$ cat src/rtl/serial_adder.sv
// rtl/serial_adder.sv - bit-serial add/subtract unit: one full-adder cell plus a carry flip-flop
// Processes LSB first, one bit per clock, behind a start/busy/done handshake.
module serial_adder #(
    parameter  int WIDTH = 8,
    localparam int CNT_W = $clog2(WIDTH + 1)
) (
    input  logic             clk,
    input  logic             rst_n,
    input  logic             start,
    input  logic             sub,
    input  logic [WIDTH-1:0] a,
    input  logic [WIDTH-1:0] b,
    output logic             busy,
    output logic             done,
    output logic [WIDTH-1:0] sum,
    output logic             cout,
    output logic             overflow
);

    localparam logic [1:0] S_IDLE = 2'd0;
    localparam logic [1:0] S_BUSY = 2'd1;
    localparam logic [1:0] S_DONE = 2'd2;

    localparam logic [CNT_W-1:0] LAST_CNT = CNT_W'(WIDTH - 1);

    logic [1:0]       r_state;
    logic [WIDTH-1:0] r_a_sh;
    logic [WIDTH-1:0] r_b_sh;
    logic [WIDTH-2:0] r_s_sh;
    logic             r_carry;
    logic [CNT_W-1:0] r_cnt;
    logic [WIDTH-1:0] r_sum;
    logic             r_cout;
    logic             r_overflow;

    logic             w_s;
    logic             w_c;
    logic [WIDTH-1:0] w_s_next;
    logic [WIDTH-1:0] w_b_load;

    // The single full-adder cell shared by every bit position.
    assign w_s = r_a_sh[0] ^ r_b_sh[0] ^ r_carry;
    assign w_c = (r_a_sh[0] & r_b_sh[0]) | (r_a_sh[0] & r_carry) | (r_b_sh[0] & r_carry);

    // Partial result with the current bit entering at the MSB; on the last bit this is the full sum.
    assign w_s_next = {w_s, r_s_sh};
    assign w_b_load = sub ? ~b : b;

    always_ff @(posedge clk or negedge rst_n) begin
        if (!rst_n) begin
            r_state    <= S_IDLE;
            r_a_sh     <= '0;
            r_b_sh     <= '0;
            r_s_sh     <= '0;
            r_carry    <= 1'b0;
            r_cnt      <= '0;
            r_sum      <= '0;
            r_cout     <= 1'b0;
            r_overflow <= 1'b0;
        end else begin
            case (r_state)
                S_BUSY: begin
                    r_a_sh  <= r_a_sh >> 1;
                    r_b_sh  <= r_b_sh >> 1;
                    r_s_sh  <= w_s_next[WIDTH-1:1];
                    r_carry <= w_c;
                    r_cnt   <= r_cnt + 1'b1;
                    if (r_cnt == LAST_CNT) begin
                        // r_carry here is the carry into the MSB.
                        r_sum      <= w_s_next;
                        r_cout     <= w_c;
                        r_overflow <= w_c ^ r_carry;
                        r_state    <= S_DONE;
                    end
                end
                S_IDLE, S_DONE: begin
                    if (start) begin
                        r_a_sh  <= a;
                        r_b_sh  <= w_b_load;
                        r_carry <= sub;
                        r_cnt   <= '0;
                        r_state <= S_BUSY;
                    end else begin
                        r_state <= S_IDLE;
                    end
                end
                default: r_state <= S_IDLE;
            endcase
        end
    end

    assign busy     = (r_state == S_BUSY);
    assign done     = (r_state == S_DONE);
    assign sum      = r_sum;
    assign cout     = r_cout;
    assign overflow = r_overflow;

endmodule
$ cat config.mk
export PLATFORM = ihp-sg13g2
export DESIGN_NAME = serial_adder
export DESIGN_NICKNAME = d
export VERILOG_FILES = /design/src/rtl/serial_adder.sv
export SDC_FILE = /design/constraint.sdc
export NUM_CORES = 1
export LEC_CHECK = 0
export ABC_CLOCK_PERIOD_IN_PS = 910
export BUFFER_PORTS_ARGS = -buffer_cell sg13g2_buf_2
export CELL_PAD_IN_SITES_DETAIL_PLACEMENT = 0
export CELL_PAD_IN_SITES_GLOBAL_PLACEMENT = 1
export CORE_AREA = 18 18 111 114
export CTS_CLUSTER_DIAMETER = 30
export CTS_CLUSTER_SIZE = 5
export DETAILED_ROUTE_END_ITERATION = 8
export DIE_AREA = 0 0 129 132
export GPL_ROUTABILITY_DRIVEN = 1
export PLACE_DENSITY = 0.75
export SYNTH_ARGS = -nofsm -noshare
export SYNTH_HDL_FRONTEND = slang
export SYNTH_SLANG_ARGS = --single-unit
$ cat constraint.sdc
create_clock -name clk -period 0.91 [get_ports clk]
set_input_delay 0.182 -clock clk [delete_from_list [all_inputs] [get_ports clk]]
set_output_delay 0.182 -clock clk [all_outputs]
set_load 0.02 [all_outputs]
==> out/results.ini, run 1 <==
[outcome]
run_status = finished with violations
violations = setup timing

[floorplan]
ios = 32
die_x_um = 129
core-area_um2 = 8750
dieHeight_um = 132
start_util = 0.394
rows = 25
n_tap_cell = 0
dieArea_um2 = 17000

[placement]
dp_hpwl_um = 4120
routabilityCongestion = 0.474
portBuffers = 31
dpl_worst_slack_ps = -16.2
place_area_um2 = 3880

[cts]
hold_buffers = 0
cts_buffers = 9
ctsLongestPathBuffers = 2
clkSlewWorstSetupHoldPaths_ps = 40
clock-sinks = 40
htreeDepth = 3
clk_latency_ps = 220
tritoncts = built
root_buffer = buf_4

[worst_setup_path]
crit_type = register to primary output
critPathArrivalTime_ps = 790
crit_path_end_kind = primary output
required_ps = 730
start_kind = register
path_max_fanout = 2

[sta]
rsz0062_at_grt = yes
skew_ps = 2.09
fin_ws_ps = -60.3
slew_violations = 0
drv_fanout = 0
fmax_mhz = 1030
finalSetupViolations = 10
final-hold-violation-count = 0
worst_slew_pin_slew_ps = 201
finalCriticalPeriod_ps = 970
fin_crit_sh = 1.07
relSlewSlack = 0.920

[synth]
synth.distinct_cells = 20
yosys.cell_count.top_type = dfrbpq_1
synth_flop_cell = dfrbpq_1
syn_nets = 193
synth_seq_cells = 40
synthMuxAreaShare = 0.137
synthXorXnorAreaFrac = 0.0505
yosys.area_share.simple = 0.0884
yosysWarnings = 1
synth_top_area_share = 0.568
synth_top_cell_by_area = dfrbpq_1
ys_seq_area_frac = 0.568
synth_area_leaders = dfrbpq_1, mux2_1, o21ai_1
syn-instance-count = 173
synth_comb_area_leader = multiplexers
synth_commonest_cells = dfrbpq_1, mux2_1, o21ai_1
synth-compound-area-share = 0.107
syn-cell-area_um2 = 3450
avgSynthCellArea_um2 = 19.9

[drt]
antenna_left = 0
post_drt_wl_per_cell_um = 23.2
vias = 1355
avgViaCountPerCell = 5.67
drc_errors = 0
routed_wl_um = 5540
drtIter0Drc = 62
detail_route.first_pass.iterations = 4

[layout]
drive_above_1_share = 0.280
syn_to_final_growth_pct = 24.6
antenna_cells = 0
final_cell_area_um2 = 4300
nets = 261
fin_util = 0.491

[grt]
track_usage = 0.0473
grt_pass1_vias = 1368
antenna_found_initial = 0
grt_pass1_wl_um = 8690
grt_max_degree = 9
grt_remaining_overflow = 0

[run]
maxCapViolCount = 0

[power_and_ir_drop]
vdd_ir_drop_max_mv = 14.1
leakage_nw = 304
power.density_nw_per_um2 = 1620

[min_path]
hp-class = input port to register

-- critical path: stages (launching register included) --
cell	delay (ps)
dfrbpq_2	200
nand2b_2	130
buf_8	90
inv_8	30
buf_16	60
buf_16	60
-- layout make-up --
type,instances,area (um^2)
sequential,40,1960
clock buffer,9,131
inverter,11,72.6
timing repair buffer,68,806
multi-input combinational,111,1330
fill,518,4460
-- timing repair --
| item | 4_1_cts | 5_1_grt |
|---|---|---|
| pin swaps | 1 | 2 |
| endpoints found under the setup margin | 10 | 30 |
| endpoints found under the hold margin | 0 | 0 |
| resized for setup | 24 | 10 |
| setup buffers | 7 | 2 |
-- cells by family after synthesis --
logic type             Yosys count
flip-flops                      40
AO/OA/AOI/OAI                   39
AND/OR/NAND/NOR                 34
multiplexers                    26
buffers and inverters           22
XOR/XNOR                        12
-- layout by cell type, fill, tap and decap left out, types with 9 or more instances in the layout --
cell      instances
buf_1            17
inv_1            10
a21oi_1           9
buf_8             9
nor2_1            9
xor2_1            9
nand2b_1         10
dfrbpq_1         38
buf_2            37
mux2_1           26
buf_4            12
o21ai_1          22
-- report_power, final --
part | total, W | internal [W] | switching [W]
clock | 0.000718 | 0.000362 | 0.000356
sequential | 0.00386 | 0.00352 | 0.000344
combinational | 0.00239 | 0.00140 | 0.000991
-- metrics by stage --
stage                     hold slack [ps]  cells  total power (W)  TNS [ps]
after CTS                             129    238          0.00689      -166
final                                 138    239          0.00697      -166
after global placement                286    222          0.00581         0
after detailed placement              292    222          0.00582     -39.3
after floorplan                       267    173          0.00516         0
after global routing                  121    239          0.00737     -1460
-- registers in the layout (all words and copies together) (netlist names) --
signal / flops
r_cnt: 4
r_state: 2
sum: 8
cout: 1
r_b_sh: 8
overflow: 1
r_s_sh: 7
r_a_sh: 8
r_carry: 1
-- path summary, 6_finish.rpt --
path,from,endpoint,slack (ps),depth (start not counted)
setup / recovery,r_state[1],busy,-60,5
hold / removal,a[7],r_a_sh[7],140,3
setup reg to reg,r_state[1],r_b_sh[0],-30,7
hold reg to reg,r_b_sh[3],r_b_sh[3],300,2
max in group asynchronous,rst_n,sum[7],440,2
min in group asynchronous,rst_n,sum[1],200,1
-- routing by layer --
layer / vias to the layer above / wire length [um] / track usage
Metal1: 756 / - / -
Metal4: 0 / 31 / 0
Metal2: 587 / 3070 / 0.118
Metal3: 12 / 2430 / 0.0754
Metal5: - / 0 / 0
(Power assumes the default switching activity.)
==> inputs of run 2 (changes only) <==
==> config.mk (replaced) <==
export PLATFORM = ihp-sg13g2
export DESIGN_NAME = serial_adder
export DESIGN_NICKNAME = d
export VERILOG_FILES = /design/src/rtl/serial_adder.sv
export SDC_FILE = /design/constraint.sdc
export NUM_CORES = 1
export LEC_CHECK = 0
export ABC_CLOCK_PERIOD_IN_PS = 1000
export BUFFER_PORTS_ARGS = -buffer_cell sg13g2_buf_2
export CELL_PAD_IN_SITES_DETAIL_PLACEMENT = 0
export CELL_PAD_IN_SITES_GLOBAL_PLACEMENT = 1
export CORE_AREA = 18 18 106 109
export CTS_CLUSTER_SIZE = 5
export DETAILED_ROUTE_END_ITERATION = 8
export DIE_AREA = 0 0 124 127
export GPL_ROUTABILITY_DRIVEN = 1
export PLACE_DENSITY = 0.79
export SYNTH_ARGS = -nofsm -noshare
export SYNTH_HDL_FRONTEND = slang
export SYNTH_SLANG_ARGS = --single-unit
==> constraint.sdc (replaced) <==
create_clock -name clk -period 1 [get_ports clk]
set_input_delay 0.2 -clock clk [delete_from_list [all_inputs] [get_ports clk]]
set_output_delay 0.2 -clock clk [all_outputs]
set_load 0.02 [all_outputs]
==> run 2 against run 1 <==
The flow now finishes without violations. Setup slack improved by 98 ps. Sequential share of layout area up 3.2 points. Global-route usage grew 0.52 points. Count of clock-buffer cells in the layout did not move. Clock power decreased by 8.4%. Via count increased by 0.59%. Clock skew is essentially flat. Worst hold slack gained 2.7 ps. Flip-flop and latch count is the same. Wire length increased by 1.2%. Power is 15% lower. Register-to-register slack improved by 80 ps.
==> out/results.ini, run 2 (synthesis gave the netlist of run 1 again) <==
[power_and_ir_drop]
leakage_nw = 246
total_power_w = 0.00595
power.density_nw_per_um2 = 1480
vdd_ir_drop_max_mv = 11.1

[drt]
antenna_left = 0
vias = 1363
post_drt_wl_per_cell_um = 24.9
avgViaCountPerCell = 6.06
detail_route.first_pass.iterations = 4
drtIter0Drc = 96
routed_wl_um = 5600
drc_errors = 0

[sta]
relSlewSlack = 0.913
fmax_mhz = 1040
drv_fanout = 0
fin_crit_sh = 0.963
holdWs_ps = 140
slew_violations = 0
finalCriticalPeriod_ps = 963
skew_ps = 1.68
finalSetupViolations = 0
fin_ws_ps = 37.4
final-hold-violation-count = 0
worst_slew_pin_slew_ps = 219
rsz0062_at_grt = yes

[worst_setup_path]
worstReg2RegStart = r_state[1]
crit_path_end = done
start_kind = register
path_max_fanout = 8
crit_start = r_state[1]
crit_type = register to primary output
crit_path_max_incr_delay_ps = 210
ff2ff_path_depth = 4
reg2reg_slack_ps = 50
critPathArrivalTime_ps = 760
crit_path_end_kind = primary output
cp_slowest_cell = dfrbpq_2
r2r-end = sum[7]
crit_chain = buf_4 > nor2b_1 > buf_2
required_ps = 800

[grt]
antenna_found_initial = 0
grt_max_degree = 9
grt_pass1_wl_um = 9030
grt_remaining_overflow = 0
grt_pass1_vias = 1461
track_usage = 0.0526

[floorplan]
n_tap_cell = 0
die_x_um = 124
rows = 23
ios = 32
dieHeight_um = 127
core-area_um2 = 7600
start_util = 0.454
dieArea_um2 = 15700

[outcome]
run_status = finished clean

[cts]
cts_buffers = 9
clock-sinks = 40
tritoncts = built
ctsLongestPathBuffers = 2
root_buffer = buf_4
clk_latency_ps = 220
clkSlewWorstSetupHoldPaths_ps = 40
htreeDepth = 3

[placement]
dpl_worst_slack_ps = 43.0
place_area_um2 = 3810
portBuffers = 31
dp_hpwl_um = 4260
routabilityCongestion = 0.512

[layout]
fin_util = 0.529
layout_common_cells = dfrbpq_1, buf_2, mux2_1
nets = 247
syn_to_final_growth_pct = 16.6
mostFrequentLayoutCell = dfrbpq_1
fillCellCount = 423
final_cell_area_um2 = 4020
drive_above_1_share = 0.249
antenna_cells = 0

[run]
maxCapViolCount = 0

[min_path]
hp-class = input port to register

[run 2: how the worst min path moves through the flow]
stage	startpoint	to	slack (ps)	cells past startpoint
after floorplan	r_b_sh[7]	r_b_sh[7]	270	2
after global placement	r_b_sh[2]	r_b_sh[2]	290	2
after detailed placement	r_b_sh[1]	r_b_sh[1]	300	2
after CTS	a[7]	r_a_sh[7]	130	3
after global routing	a[7]	r_a_sh[7]	130	3
final	a[7]	r_a_sh[7]	140	3
[run 2: per-stage QoR]
step	setup TNS, ps	cells
CTS	0	224
detailed placement	0	215
finish	0	225
floorplan	0	173
global route	-35.9	225
global placement	0	215
[run 2: what timing repair did]
item / 4_1_cts / 5_1_grt
setup buffers: 0 / 1
resized for setup: 8 / 6
hold buffers: 0 / 0
endpoints found under the setup margin: 2 / 16
[run 2: power breakdown]
group	switching, W	internal [W]
sequential	0.000321	0.00320
combinational	0.000813	0.000952
clock	0.000329	0.000329
[run 2: cell type report]
type	count	area (um^2)	share of cell area
Multi-Input combinational cell	111	1320	0.328
Inverter	11	65.3	0.0162
Clock buffer	9	131	0.0325
Sequential cell	40	1960	0.488
Timing Repair Buffer	54	543	0.135
[run 2: per-layer routing]
layer,routed length [um],GRT usage
Metal5,0,0
Metal4,75,0
Metal3,2470,0.0834
Metal2,3050,0.134
[run 2: worst max-delay path, delay by kind of cell, from the launching register on]
| family | cells | cell delay, ps |
|---|---|---|
| buffers and inverters | 2 | 230 |
| AND/OR/NAND/NOR | 1 | 100 |
| flip-flops | 1 | 210 |
==> inputs of run 3 (changes only) <==
--- a/config.mk
+++ b/config.mk
@@ -5,7 +5,7 @@
 export SDC_FILE = /design/constraint.sdc
 export NUM_CORES = 1
 export LEC_CHECK = 0
-export ABC_CLOCK_PERIOD_IN_PS = 1000
+export ABC_CLOCK_PERIOD_IN_PS = 950
 export BUFFER_PORTS_ARGS = -buffer_cell sg13g2_buf_2
 export CELL_PAD_IN_SITES_DETAIL_PLACEMENT = 0
 export CELL_PAD_IN_SITES_GLOBAL_PLACEMENT = 1
==> constraint.sdc (replaced) <==
create_clock -name clk -period 0.95 [get_ports clk]
set_input_delay 0.19 -clock clk [delete_from_list [all_inputs] [get_ports clk]]
set_output_delay 0.19 -clock clk [all_outputs]
set_load 0.02 [all_outputs]
==> run 3 against run 2 <==
The run now ends with setup timing unresolved. Global-route usage about the same. Clock skew rose by 1.9 ps. Clock power rose by 6.2%. Utilization is 2.8 points higher. Cell count up 6.2%. Worst hold slack worse by 11 ps. First-iteration DRC count fell by 17%. Combinational power grew 18%. Wire length up 2.8%. Critical endpoint unchanged.
==> out/results.ini, run 3 (synthesis gave the netlist of run 1 again) <==
[sta]
fin_crit_sh = 1.03
drv_fanout = 0
rsz0062_at_grt = yes
fin_ws_ps = -24.0
skew_ps = 3.61
finalSetupViolations = 1
relSlewSlack = 0.905
finalSetupTns_ps = -24.0
finalCriticalPeriod_ps = 974
slew_violations = 0
fmax_mhz = 1030
final-hold-violation-count = 0
worst_slew_pin_slew_ps = 238

[drt]
routed_wl_um = 5760
drc_errors = 0
post_drt_wl_per_cell_um = 24.1
drtIter0Drc = 80
antenna_left = 0
detail_route.first_pass.iterations = 4
avgViaCountPerCell = 5.85
vias = 1397

[cts]
tritoncts = built
ctsLongestPathBuffers = 2
clk_latency_ps = 220
clock-sinks = 40
cts_buffers = 9
hold_buffers = 0
htreeDepth = 3
clkSlewWorstSetupHoldPaths_ps = 40
root_buffer = buf_4

[worst_setup_path]
ff2ff_path_depth = 5
start_kind = register
critPathArrivalTime_ps = 780
reg2reg_slack_ps = 20
crit_type = register to primary output
crit_path_end_kind = primary output
required_ps = 760
path_max_fanout = 5

[grt]
grt_pass1_vias = 1521
antenna_found_initial = 0
grt_remaining_overflow = 0
grt_pass1_wl_um = 9130
track_usage = 0.0522
grt_max_degree = 9

[layout]
drive_above_1_share = 0.251
final_cell_area_um2 = 4230
mostFrequentLayoutCell = dfrbpq_1
antenna_cells = 0
syn_to_final_growth_pct = 22.7
nets = 261
layout_common_cells = dfrbpq_1, buf_2, mux2_1

[floorplan]
start_util = 0.454
die_x_um = 124
n_tap_cell = 0
ios = 32
core-area_um2 = 7600
rows = 23
dieArea_um2 = 15700
dieHeight_um = 127

[min_path]
worst_hold_path.num_cells = 3
hp-class = input port to register

[placement]
place_area_um2 = 3840
portBuffers = 31
routabilityCongestion = 0.515
dpl_worst_slack_ps = 5.38
dp_hpwl_um = 4220

[outcome]
run_status = finished with violations
violations = setup timing

[power_and_ir_drop]
vdd_ir_drop_max_mv = 9.81
power.density_nw_per_um2 = 1530
leakage_nw = 238

[run]
maxCapViolCount = 0

run 3: worst paths after layout:
check,end,from
worst min-delay path,r_a_sh[7],a[7]
min in group asynchronous,r_cnt[1],rst_n
worst min register to register,r_b_sh[7],r_b_sh[7]
worst max register to register,sum[1],r_state[1]
max in group asynchronous,r_s_sh[3],rst_n
worst max-delay path,done,r_state[1]
run 3: final cells by class:
cell class	count	area, um^2
flip-flops and latches	40	1960
inverters	11	72.6
multi-input cells	111	1330
repair buffers	68	742
fillers	417	3360
clock buffers	9	131
run 3: timing repair:
item | in CTS | in global routing
endpoints found under the setup margin | 6 | 25
pin swaps | 0 | 4
setup buffers | 4 | 9
gates resized for setup | 21 | 6
run 3: per-layer routing:
| metal | track usage | part of all wire | up-vias | wire length, um |
|---|---|---|---|---|
| Metal1 | - | - | 757 | - |
| Metal2 | 0.134 | 0.54 | 626 | 3110 |
| Metal3 | 0.0816 | 0.45 | 14 | 2580 |
| Metal4 | 0 | 0.011 | 0 | 65 |
| Metal5 | 0 | 0 | - | 0 |
run 3: metrics by stage:
step	cells	utilization	power (W)	hold WS, ps
after CTS	231	0.547	0.00654	119
after global placement	218	0.505	0.00543	286
after floorplan	173	-	0.00494	267
after detailed placement	218	0.505	0.00553	289
final	239	0.557	0.00649	129
after global routing	239	0.557	0.00686	117
run 3: power by group:
part | switching (W) | internal, W | total [W]
clock network | 0.000352 | 0.000347 | 0.000699
registers | 0.000335 | 0.00337 | 0.00370
logic | 0.000916 | 0.00117 | 0.00209
run 3: worst max-delay path, stage by stage, from the launching register on:
cell	delay [ps]
dfrbpq_2	200
buf_8	80
buf_16	60
nor2b_2	120
buf_8	90
